==> src/rtl/cordic_seq_pkg.sv <==
// Shared types and constants for the CORDIC request sequencer.
package cordic_seq_pkg;

    typedef enum logic [1:0] {
        ST_IDLE  = 2'd0,
        ST_ISSUE = 2'd1,
        ST_WAIT  = 2'd2
    } state_e;

    localparam logic FUNC_SIGMOID = 1'b0;

endpackage

==> src/rtl/cordic_seq_fifo.sv <==
// Small synchronous FIFO holding {func, x} operand words for the sequencer.
module cordic_seq_fifo #(
    parameter int DW    = 33,
    parameter int DEPTH = 4,
    parameter int PTR_W = 2
) (
    input  logic             clk,
    input  logic             rst,
    input  logic             push_i,
    input  logic             pop_i,
    input  logic [DW-1:0]    wdata_i,
    output logic [DW-1:0]    rdata_o,
    output logic             full_o,
    output logic             empty_o,
    output logic [PTR_W:0]   count_o
);

    localparam logic [PTR_W:0] FULL_CNT = (PTR_W+1)'(DEPTH);

    logic [DW-1:0]    mem_q [DEPTH];
    logic [PTR_W-1:0] wr_ptr_q, wr_ptr_d;
    logic [PTR_W-1:0] rd_ptr_q, rd_ptr_d;
    logic [PTR_W:0]   count_q, count_d;
    logic             do_push, do_pop;

    // A full FIFO refuses the push even when a pop frees a slot this cycle.
    assign do_push = push_i && !full_o;
    assign do_pop  = pop_i && !empty_o;

    always_comb begin
        // NOTE: every combinational output gets a default first so no path leaves it unassigned (no latch).
        wr_ptr_d = wr_ptr_q;
        rd_ptr_d = rd_ptr_q;
        count_d  = count_q;
        if (do_push) wr_ptr_d = wr_ptr_q + 1'b1;
        if (do_pop)  rd_ptr_d = rd_ptr_q + 1'b1;
        case ({do_push, do_pop})
            2'b10:   count_d = count_q + 1'b1;
            2'b01:   count_d = count_q - 1'b1;
            default: count_d = count_q;
        endcase
    end

    always_ff @(posedge clk) begin
        // NOTE: sequential state uses non-blocking assignments so every flop samples pre-edge values.
        if (rst) begin
            wr_ptr_q <= '0;
            rd_ptr_q <= '0;
            count_q  <= '0;
        end else begin
            wr_ptr_q <= wr_ptr_d;
            rd_ptr_q <= rd_ptr_d;
            count_q  <= count_d;
        end
    end

    // NOTE: storage is deliberately not reset; the count gates every read, so stale words are never seen.
    always_ff @(posedge clk) begin
        if (do_push) mem_q[wr_ptr_q] <= wdata_i;
    end

    assign rdata_o = mem_q[rd_ptr_q];
    assign full_o  = (count_q == FULL_CNT);
    assign empty_o = (count_q == '0);
    assign count_o = count_q;

endmodule

==> src/rtl/cordic_req_sequencer.sv <==
// Feeds buffered operands to the cordic_final core one at a time and collects
// its results into a single-entry output slot, aborting hung operations.
module cordic_req_sequencer
    import cordic_seq_pkg::*;
#(
    parameter int WIDTH   = 32,
    parameter int FRAC    = 14,
    parameter int DEPTH   = 4,
    parameter int PTR_W   = 2,
    parameter int TIMEOUT = 64,
    parameter int TO_W    = 7
) (
    input  logic             clk,
    input  logic             rst,
    input  logic             in_valid,
    output logic             in_ready,
    input  logic [WIDTH-1:0] in_x,
    input  logic             in_func,
    output logic             core_start,
    output logic [WIDTH-1:0] core_x,
    output logic             core_func,
    input  logic             core_busy,
    input  logic             core_done,
    input  logic [WIDTH:0]   core_result,
    output logic             out_valid,
    input  logic             out_ready,
    output logic [WIDTH:0]   out_result,
    output logic             out_func,
    output logic             out_err
);

    localparam int             DW      = WIDTH + 1;
    localparam logic [TO_W-1:0] TO_LAST = TO_W'(TIMEOUT);

    if (FRAC >= WIDTH || DEPTH < 2 || DEPTH != (1 << PTR_W) || TIMEOUT >= (1 << TO_W)) begin : g_param_check
        $error("cordic_req_sequencer: inconsistent parameters");
    end

    state_e           state_q, state_d;
    logic [WIDTH-1:0] core_x_q, core_x_d;
    logic             core_func_q, core_func_d;
    logic [TO_W-1:0]  wd_q, wd_d;
    logic             out_valid_q, out_valid_d;
    logic [WIDTH:0]   out_result_q, out_result_d;
    logic             out_func_q, out_func_d;
    logic             out_err_q, out_err_d;

    logic             push, pop;
    logic [DW-1:0]    head;
    logic             fifo_full, fifo_empty;
    logic [PTR_W:0]   fifo_count;

    assign in_ready = !fifo_full;
    assign push     = in_valid && in_ready;

    cordic_seq_fifo #(
        .DW    (DW),
        .DEPTH (DEPTH),
        .PTR_W (PTR_W)
    ) u_fifo (
        .clk     (clk),
        .rst     (rst),
        .push_i  (push),
        .pop_i   (pop),
        .wdata_i ({in_func, in_x}),
        .rdata_o (head),
        .full_o  (fifo_full),
        .empty_o (fifo_empty),
        .count_o (fifo_count)
    );

    a_full_matches_count: assert property (@(posedge clk) disable iff (rst)
        fifo_full == (fifo_count == (PTR_W+1)'(DEPTH)));

    always_comb begin
        state_d      = state_q;
        core_x_d     = core_x_q;
        core_func_d  = core_func_q;
        wd_d         = wd_q;
        out_valid_d  = out_valid_q;
        out_result_d = out_result_q;
        out_func_d   = out_func_q;
        out_err_d    = out_err_q;
        pop          = 1'b0;

        if (out_valid_q && out_ready) out_valid_d = 1'b0;

        case (state_q)
            // Never issue into a busy core or while an unread result occupies the slot.
            ST_IDLE: begin
                if (!fifo_empty && !out_valid_q && !core_busy) begin
                    pop         = 1'b1;
                    core_x_d    = head[WIDTH-1:0];
                    core_func_d = head[WIDTH];
                    state_d     = ST_ISSUE;
                end
            end
            ST_ISSUE: begin
                wd_d    = '0;
                state_d = ST_WAIT;
            end
            ST_WAIT: begin
                wd_d = wd_q + 1'b1;
                // Done is checked first so it wins over a coincident timeout.
                if (core_done) begin
                    out_result_d = core_result;
                    out_func_d   = core_func_q;
                    out_err_d    = 1'b0;
                    out_valid_d  = 1'b1;
                    state_d      = ST_IDLE;
                end else if (wd_d == TO_LAST) begin
                    out_result_d = '0;
                    out_func_d   = core_func_q;
                    out_err_d    = 1'b1;
                    out_valid_d  = 1'b1;
                    state_d      = ST_IDLE;
                end
            end
            default: state_d = ST_IDLE;
        endcase
    end

    always_ff @(posedge clk) begin
        if (rst) begin
            state_q      <= ST_IDLE;
            core_x_q     <= '0;
            core_func_q  <= FUNC_SIGMOID;
            wd_q         <= '0;
            out_valid_q  <= 1'b0;
            out_result_q <= '0;
            out_func_q   <= FUNC_SIGMOID;
            out_err_q    <= 1'b0;
        end else begin
            state_q      <= state_d;
            core_x_q     <= core_x_d;
            core_func_q  <= core_func_d;
            wd_q         <= wd_d;
            out_valid_q  <= out_valid_d;
            out_result_q <= out_result_d;
            out_func_q   <= out_func_d;
            out_err_q    <= out_err_d;
        end
    end

    assign core_start = (state_q == ST_ISSUE);
    assign core_x     = core_x_q;
    assign core_func  = core_func_q;
    assign out_valid  = out_valid_q;
    assign out_result = out_result_q;
    assign out_func   = out_func_q;
    assign out_err    = out_err_q;

endmodule

==> config.mk <==
export PLATFORM = asap7
export DESIGN_NAME = cordic_req_sequencer
export DESIGN_NICKNAME = d
export VERILOG_FILES = /design/src/rtl/cordic_seq_pkg.sv /design/src/rtl/cordic_seq_fifo.sv /design/src/rtl/cordic_req_sequencer.sv
export SDC_FILE = /design/constraint.sdc
export NUM_CORES = 1
export LEC_CHECK = 0
export BUFFER_PORTS_ARGS = -buffer_cell BUFx2_ASAP7_75t_R
export CAP_MARGIN = 10
export CORE_MARGIN = 1
export CORE_UTILIZATION = 60
export CORNER = BC
export CTS_BUF_LIST = BUFx8_ASAP7_75t_R
export DETAILED_ROUTE_END_ITERATION = 12
export PLACE_DENSITY = 0.86
export SYNTH_ARGS = -nofsm -noshare
export SYNTH_HDL_FRONTEND = slang
export SYNTH_SLANG_ARGS = --single-unit
==> constraint.sdc <==
# times in ps, capacitances in fF
create_clock -name clk -period 280 [get_ports clk]
set_clock_uncertainty 20 [all_clocks]
set_input_delay 56 -clock clk [delete_from_list [all_inputs] [get_ports clk]]
set_output_delay 56 -clock clk [all_outputs]
set_load 1 [all_outputs]
After elaboration in Yosys (flattened, before gate mapping)
Memories as Yosys holds them, arrays and structs flattened. A register that Yosys moved wholly into a read port is not among the register bits.
Index checks and enable logic that the tools add are counted.
{"block": "word_totals", "n_memories": 1, "wordCells": 61, "ff_bits": 52, "output_inout_bits": 71, "ramBits": 132, "input_bits": 72}
{"memory": "u_fifo.mem_q", "depth": 4, "width": 33, "rd": 1, "rd_ports_with_merged_regs": 1, "write_ports": 1, "line_no": "cordic_seq_fifo.sv:20", "source": "logic [DW-1:0] mem_q [DEPTH];"}
{"block": "classes", "eq_ne": 8, "n_reduce_logical": 18, "addsub": 5, "muxes": 20}
{"operator": "33-bit 2-to-1 mux", "n": 2}
{"operator": "7-bit case mux with 2 select lines", "n": 1}
{"operator": "1-bit 2-to-1 mux", "n": 12}
{"operator": "7-bit by 1-bit adder with 7-bit output, second input constant", "n": 1}
{"operator": "7-bit equality test, second input constant", "n": 1}
{"operator": "1-bit logical AND", "n": 6}
{"operator": "2-bit 2-to-1 mux", "n": 3}
{"operator": "2-bit case mux with 3 select lines", "n": 1}
{"operator": "3-bit case mux with 2 select lines", "n": 1}
{"operator": "2-bit AND reduction", "n": 3}
{"operator": "2-bit nonzero test", "n": 3}
{"operator": "2-bit by 1-bit adder with 2-bit output, second input constant", "n": 2}
{"operator": "2-bit by 1-bit equality test with 1-bit output, second input constant", "n": 2}
{"operator": "2-bit equality test, second input constant", "n": 2}
{"operator": "1-bit logical NOT", "n": 4}
{"operator": "3-bit by 1-bit adder with 3-bit output, second input constant", "n": 1}
{"operator": "3-bit equality test, second input constant", "n": 1}
{"operator": "3-bit logical NOT", "n": 1}
{"operator": "3-bit inequality test, second input constant", "n": 1}
{"operator": "3-bit by 1-bit subtractor with 3-bit output, second input constant", "n": 1}
{"operator": "2-bit logical NOT", "n": 1}
{"operator": "2-bit inequality test, second input constant", "n": 1}

Longest topological paths before layout
Gate-level depths: netlist of the first run.
{"block": "depth", "depth_word": 9, "mapped_depth": 8, "depth_no_buf": 5}

Cells and area by module
Synthesis of the first run repeated with hierarchy kept, for this count alone.
{"block": "hier_totals", "cells_unflattened": 1178, "area_unflattened_um2": 145.873}
{"mod": "cordic_seq_fifo", "n_inst": 1, "area_each_um2": 95.280, "seq_area_each_um2": 41.116, "cells_each": 774}
{"mod": "cordic_req_sequencer", "n_inst": 1, "area_each_um2": 50.593, "seq_area_each_um2": 22.745, "cells_each": 404}

Worst setup path before layout of the first run
No wires, ideal clock.
{"block": "synth_path", "kind": "register to register", "start": "reg wd_q[0]", "end": "reg out_result_q[10], in the netlist out_result[10]", "setup_time_ps": 7.3, "path_slack_ps": 66.5, "required_ps": 252.7, "t_arrival_ps": 186.2, "synth_period_minus_slack_ps": 213.5, "n_path_buf": 2, "stages_incl_launch_ff": 8, "cell_sequence": "DFFHQNx1 -> OR4x1 -> OR3x1 -> BUFx6f -> OR2x6 -> AND3x2 -> BUFx6f -> AO22x2"}
{"block": "synth_between", "elab_chain_len": 4}
{"item": "from (decl)", "line_no": "cordic_req_sequencer.sv:42", "source": "logic [TO_W-1:0] wd_q, wd_d;"}
{"item": "from (signal assigned)", "line_no": "cordic_req_sequencer.sv:137", "source": "wd_q <= wd_d;"}
{"item": "7-bit by 1-bit adder with 7-bit output", "line_no": "cordic_req_sequencer.sv:103", "source": "wd_d = wd_q + 1'b1;"}
{"item": "7-bit equality test", "line_no": "cordic_req_sequencer.sv:111", "source": "end else if (wd_d == TO_LAST) begin"}
{"item": "2-bit nonzero test (no line)"}
{"item": "2-bit AND reduction (no line)"}
{"item": "to (signal assigned)", "line_no": "cordic_req_sequencer.sv:139", "source": "out_result_q <= out_result_d;"}
{"item": "to (decl)", "line_no": "cordic_req_sequencer.sv:44", "source": "logic [WIDTH:0] out_result_q, out_result_d;"}
Every way passes these cells.
A chain may end at the register's enable or synchronous reset.

Worst setup path in the final report of the first run
{"block": "layout_path", "start": "reg state_q[0]", "end": "out core_start"}
{"block": "layout_between", "elab_chain_len": 1}
{"item": "from (decl)", "line_no": "cordic_req_sequencer.sv:39", "source": "state_e state_q, state_d;"}
{"item": "from (signal assigned)", "line_no": "cordic_req_sequencer.sv:134", "source": "state_q <= state_d;"}
{"item": "2-bit by 1-bit equality test with 1-bit output", "line_no": "cordic_req_sequencer.sv:145", "source": "assign core_start = (state_q == ST_ISSUE);"}
{"item": "to (decl)", "line_no": "cordic_req_sequencer.sv:19", "source": "output logic core_start,"}
Every way passes these cells.

==> impl_metrics.yaml, run 1 <==
outcome:
  status: "finished clean"
logic_synthesis:
  synth_flop_cell: "DFFHQNx1"
  ys.warnings.count: 1
  synth_area_leader_cell: "DFFHQNx1"
  synth_area_per_cell_um2: 0.128
  netlist_top_cells_area: "DFFHQNx1 47%, NAND2x1 8.9%, NOR2x1 7.0%"
  yosysSeqAreaShare_pct: 46.8
  netlist_area_um2: 135
  syn_inst: 1056
  async_flop_share_pct: 0
  synth_top_area_share_pct: 46.8
  syn_nets: 1128
  ys_ff_latch: 217
  ys_types: 30
sta:
  setup_viol: 0
  tightest_slew_ps: 116
  final.min_clock_period_ps: 252
  slew_headroom_pct: 63.7
  rsz0062_at_grt: "false"
  max_freq_ghz: 3.98
  hold_violations: 0
  fin_setup_tns_ps: 0
  finalMaxSlewViolations: 0
  min_period_over_period_pct: 89.8
clocking:
  cts_setup_buffers: 0
  postCtsHoldBufs: 102
  clk_pin_slew_ps: 12
  clockBufferDepth: 3
  clk_latency_ps: 62
  cts_root_buf: "BUFx8"
  cts_tree: "built"
  numCtsBuffers: 25
  cts_resized: 0
  cts_sinks: 217
  htreeDepth: 1
job:
  drv_cap: 0
finish:
  syn2layout_area_growth_pct: 17.7
  utilization_pct: 71.5
  fill_cells: 1022
  drive_gt1_share_pct: 35.7
  antennaDiodeCount: 0
  final_cell_area_um2: 159
  final_nets: 1347
detailed_routing:
  routed-wl-m3_um: 1230
  post_drt_wl_per_cell_um: 1.84
  drt-m2-wl_um: 982
  drc_errors: 0
  route.m4.wl_um: 294
  via_per_inst: 6.72
  drtIter0Drc: 159
  num_vias: 9409
  postRouteAntennaNets: 0
  drt_pass1_iterations: 4
  wirelength_um: 2570
floorplan:
  ios: 143
  die-area_um2: 289
  coreArea_um2: 222
  die_w_um: 17.0
  rows: 55
  fp.dieH_um: 17.0
  start_util_pct: 60.8
place:
  io_buffers: 142
  placed_area_um2: 145
  dpl.hpwl_um: 1560
  gp_congestion: 0.534
setup_path:
  crit_start: "state_q[0]$_SDFFE_PP0P_"
  r2r-end: "out_result[5]$_SDFFE_PP0P_"
  worst_setup_path_end_kind: "primary output"
  rr_worst_depth: 5
  setup.worst_path.end: "core_start"
  critical_path_required_ps: 204
  arrival_ps: 176
  rrSetupSlack_ps: 33
  crit-reg2reg-launch: "wd_q[0]$_SDFFE_PP0P_"
  cp_max_fo: 7
  start_kind: "flop"
  critPathKind: "reg2out"
pwr:
  ir_worst_vdd_v: 0.00740
  p_leak_uw: 0.0981
  cellPowerDensity_nw_per_um2: 24000
  totalPowerFinal_uw: 3820
grt:
  grt_pass1_wl_um: 4150
  grtUsageTotal_pct: 10.7
  grt_max_degree: 49
  first_global_vias: 8903
  overflow: 0
min_path:
  min_path_type: "in2reg"
-- metrics by stage --
| step | hold WS [ps] | worst slack, ps | cells |
|---|---|---|---|
| after floorplan | 22.5 | 66.5 | 1056 |
| after global placement | 23.6 | 37.6 | 1256 |
| after detailed placement | 24.3 | 34.0 | 1256 |
| after CTS | 1.15 | 27.1 | 1401 |
| after global routing | 0.280 | 20.7 | 1401 |
| final | 3.23 | 28.4 | 1401 |
-- placed cells by master (no fill, tap or decap), types with 2 or more instances in the layout --
cell type / netlist / layout
INVx1: 153 / 163
OA211x2: 71 / 71
OR2x2: 2 / 2
BUFx6f: 5 / 14
OA21x2: 40 / 40
DFFHQNx1: 217 / 216
NOR2x1: 108 / 108
AO21x1: 103 / 103
BUFx2: 52 / 244
OAI21x1: 2 / 2
NAND2x1: 137 / 137
AND3x1: 41 / 40
AO22x2: 30 / 30
AO22x1: 3 / 3
XNOR2x2: 3 / 3
OR3x1: 42 / 42
AOI21x1: 4 / 4
AND2x2: 9 / 9
BUFx8: 0 / 31
AND3x2: 1 / 2
AND4x1: 2 / 2
OR4x1: 6 / 6
BUFx3: 15 / 8
-- state kept, by name, summed over array words and instances, names as in the netlist, 2 cells and up --
signal	count
core_x	32
u_fifo.mem_q	132
u_fifo.rd_ptr_q	2
wd_q	7
out_result	33
state_q	2
u_fifo.wr_ptr_q	2
u_fifo.count_o	3
-- synth_stat cells, types with 9 or more instances --
library cell and number:
NOR2x1 108, OA21x2 40, DFFHQNx1 217, BUFx2 52
AO21x1 103, OR3x1 42, BUFx3 15, OA211x2 71
INVx1 153, NAND2x1 137, AO22x2 30, AND2x2 9
AND3x1 41
-- where the power goes --
| part | switching, uW | internal (uW) | total (uW) |
|---|---|---|---|
| clock | 409 | 508 | 917 |
| sequential | 237 | 1700 | 1940 |
| combinational | 403 | 560 | 963 |
-- how the worst min path moves through the flow --
stage	start	end	slack [ps]	cells past startpoint
after floorplan	wd_q[6]$_SDFFE_PP0P_	wd_q[6]$_SDFFE_PP0P_	22	2
after global placement	wd_q[6]$_SDFFE_PP0P_	wd_q[6]$_SDFFE_PP0P_	24	2
after detailed placement	wd_q[6]$_SDFFE_PP0P_	wd_q[6]$_SDFFE_PP0P_	24	2
after CTS	core_busy	state_q[0]$_SDFFE_PP0P_	1	3
after global routing	core_busy	state_q[0]$_SDFFE_PP0P_	0.3	3
final	in_x[31]	u_fifo.mem_q[3][31]$_DFFE_PP_	3	3
-- final cells by class --
type / instances / area [um^2] / share of cell area (%)
Clock buffer: 31 / 5.42 / 3.41
Clock inverter: 12 / 0.569 / 0.358
Inverter: 153 / 6.69 / 4.21
Multi-Input combinational cell: 612 / 59.2 / 37.2
Sequential cell: 217 / 63.3 / 39.8
Tap cell: 110 / 3.21 / 2.02
Timing Repair Buffer: 266 / 20.5 / 12.9
-- worst max-delay path, cell delays in order, from the launching register on --
cell and delay (ps):
DFFHQNx1 45, INVx1 23, AND2x2 28, BUFx2 17
-- metal layers --
metal | vias up | share of wire, % | track usage [%]
M7 | - | 0 | 0
M6 | 0 | 0 | 0
M5 | 0 | 2.6 | 2.17
M4 | 79 | 11 | 2.50
M3 | 543 | 48 | 22.6
M2 | 4924 | 38 | 24.7
M1 | 3863 | - | -
-- kinds of logic after synthesis --
family	count (synthesis)	synth area share, %
compound gates	255	20.1
buf+inv	227	9.45
simple gates	354	23.3
xor+xnor	3	0.356
flops	217	46.8
Note: power is estimated with default switching activity, not from simulation.
==> inputs of run 2 (changes only) <==
--- a/config.mk
+++ b/config.mk
@@ -7,12 +7,15 @@
 export LEC_CHECK = 0
 export BUFFER_PORTS_ARGS = -buffer_cell BUFx2_ASAP7_75t_R
 export CAP_MARGIN = 10
+export CORE_ASPECT_RATIO = 0.6
 export CORE_MARGIN = 1
 export CORE_UTILIZATION = 60
 export CORNER = BC
 export CTS_BUF_LIST = BUFx8_ASAP7_75t_R
 export DETAILED_ROUTE_END_ITERATION = 12
+export HOLD_SLACK_MARGIN = 15.0
 export PLACE_DENSITY = 0.86
+export RECOVER_POWER = 25
 export SYNTH_ARGS = -nofsm -noshare
 export SYNTH_HDL_FRONTEND = slang
 export SYNTH_SLANG_ARGS = --single-unit
==> run 2 against run 1 <==
- design area is 2.7% higher
- utilization up 2.9 points
- via count is 7.6% higher
- critical path type is now reg2reg
- largest cell class unchanged
- largest power group unchanged
==> impl_metrics.yaml, run 2 (synthesized netlist as in run 1, its figures left out) <==
floorplan:
  coreArea_um2: 219
  ios: 143
  die_w_um: 21.4
  rows: 42
  fp.dieH_um: 13.6
  die-area_um2: 291
  start_util_pct: 61.6
setup_path:
  start_kind: "flop"
  worst_setup_path_end_kind: "flop"
  cp_max_fo: 33
  rr_worst_depth: 6
  critPathKind: "reg2reg"
  path_buf_inv: 1
  worstPathCellList: "OR4x1, OR3x1, OR2x6, AND3x2, AO22x2, BUFx2"
  critical_path_required_ps: 315
  r2r-end: "out_result[22]$_SDFFE_PP0P_"
  crit-reg2reg-launch: "wd_q[0]$_SDFFE_PP0P_"
  arrival_ps: 309
  cp_slowest_cell: "DFFHQNx1"
  max_stage_delay_ps: 48
  path_delay_family: "simple AND/OR/NAND/NOR gates"
  rrSetupSlack_ps: 7
detailed_routing:
  num_vias: 10100
  postRouteAntennaNets: 0
  post_drt_wl_per_cell_um: 1.92
  drt_pass1_iterations: 4
  drtIter0Drc: 255
  via_per_inst: 6.97
  drc_errors: 0
  wirelength_um: 2790
clocking:
  clockBufferDepth: 3
  cts_sinks: 217
  clk_latency_ps: 60
  cts_resized: 0
  numCtsBuffers: 23
  htreeDepth: 1
  clk_pin_slew_ps: 13
  cts_tree: "built"
  cts_root_buf: "BUFx8"
sta:
  rsz0062_at_grt: "false"
  tightest_slew_ps: 143
  min_period_over_period_pct: 97.7
  max_freq_ghz: 3.66
  final.min_clock_period_ps: 273
  finalMaxSlewViolations: 0
  fin_setup_tns_ps: 0
  hold_violations: 0
  slew_headroom_pct: 55.4
  setup_viol: 0
pwr:
  ir_worst_vdd_v: 0.00978
  cellPowerDensity_nw_per_um2: 23100
  p_leak_uw: 0.102
min_path:
  hold_path_end: "u_fifo.mem_q[1][8]$_DFFE_PP_"
  hp-start: "in_x[8]"
  hold_depth: 4
  min_path_type: "in2reg"
grt:
  grt_pass1_wl_um: 4440
  overflow: 0
  first_global_vias: 9318
  grtUsageTotal_pct: 11.5
  grt_max_degree: 47
place:
  placed_area_um2: 145
  io_buffers: 142
  dpl.hpwl_um: 1700
  gp_congestion: 0.535
  dp_cells: 1235
finish:
  final_common_cell: "BUFx2"
  antennaDiodeCount: 0
  syn2layout_area_growth_pct: 20.8
  final_cell_area_um2: 163
  regMostFlops: "u_fifo.mem_q"
  final_nets: 1428
  stdcell_count: 1453
  largest_reg_flops: 132
  fill_cells: 1039
  layout_common_cells: "323 x BUFx2, 216 x DFFHQNx1, 163 x INVx1, 137 x NAND2x1, 108 x NOR2x1"
  drive_gt1_share_pct: 39.3
job:
  drv_cap: 0
outcome:
  status: "finished clean"
run 2: power breakdown:
part           leakage (uW)  internal [uW]  switching [uW]
logic                0.0639            585             415
clock network       0.00420            429             401
registers            0.0339           1700             240
total                 0.102           2720            1060
run 2: how the worst max path moves through the flow:
stage	startpoint	end	slack (ps)	cells past startpoint
floorplan	wd_q[0]$_SDFFE_PP0P_	out_result[10]$_SDFFE_PP0P_	66	7
finish	wd_q[0]$_SDFFE_PP0P_	out_result[22]$_SDFFE_PP0P_	7	6
global placement	state_q[0]$_SDFFE_PP0P_	out_result[17]$_SDFFE_PP0P_	35	5
detailed placement	wd_q[0]$_SDFFE_PP0P_	out_result[17]$_SDFFE_PP0P_	29	5
CTS	wd_q[0]$_SDFFE_PP0P_	out_result[26]$_SDFFE_PP0P_	16	6
global route	wd_q[0]$_SDFFE_PP0P_	out_result[17]$_SDFFE_PP0P_	6	6
run 2: final cells by class:
class                           count  area, um^2  area share, %
Tap cell                           84        2.45           1.50
Timing Repair Buffer              349        26.6           16.3
Multi-Input combinational cell    612        59.1           36.2
Inverter                          153        6.69           4.10
Sequential cell                   217        63.3           38.8
Clock inverter                     12       0.569          0.348
Clock buffer                       26        4.55           2.79
run 2: metrics by stage:
| stage | worst slack, ps | util, % | hold slack [ps] | power (uW) |
|---|---|---|---|---|
| final | 6.52 | 74.4 | 16.4 | 3770 |
| after detailed placement | 29.2 | 66.2 | 24.5 | 2910 |
| after global routing | 5.54 | 74.4 | 15.1 | 3880 |
| after floorplan | 66.5 | - | 22.5 | 2770 |
| after CTS | 16.2 | 74.5 | 15.1 | 3760 |
| after global placement | 35.0 | 66.2 | 23.5 | 2890 |
run 2: repair_timing:
| action | CTS | global route |
|---|---|---|
| endpoints found under the hold margin | 175 | 1 |
| setup buffers | 0 | 0 |
| hold buffers | 179 | 1 |
run 2: routing by layer:
layer	GRT usage [%]	wire, um	up-vias
M1	-	-	4023
M2	27.3	1080	5290
M3	23.3	1300	667
M4	2.63	300	141
M5	2.65	107	0
M6	0	0	0
M7	0	0	-
run 2: worst register-to-register path: stages, from the launching register on:
cell      delay (ps)
DFFHQNx1          48
OR4x1             34
OR3x1             40
OR2x6             30
AND3x2            39
AO22x2            45
BUFx2             14
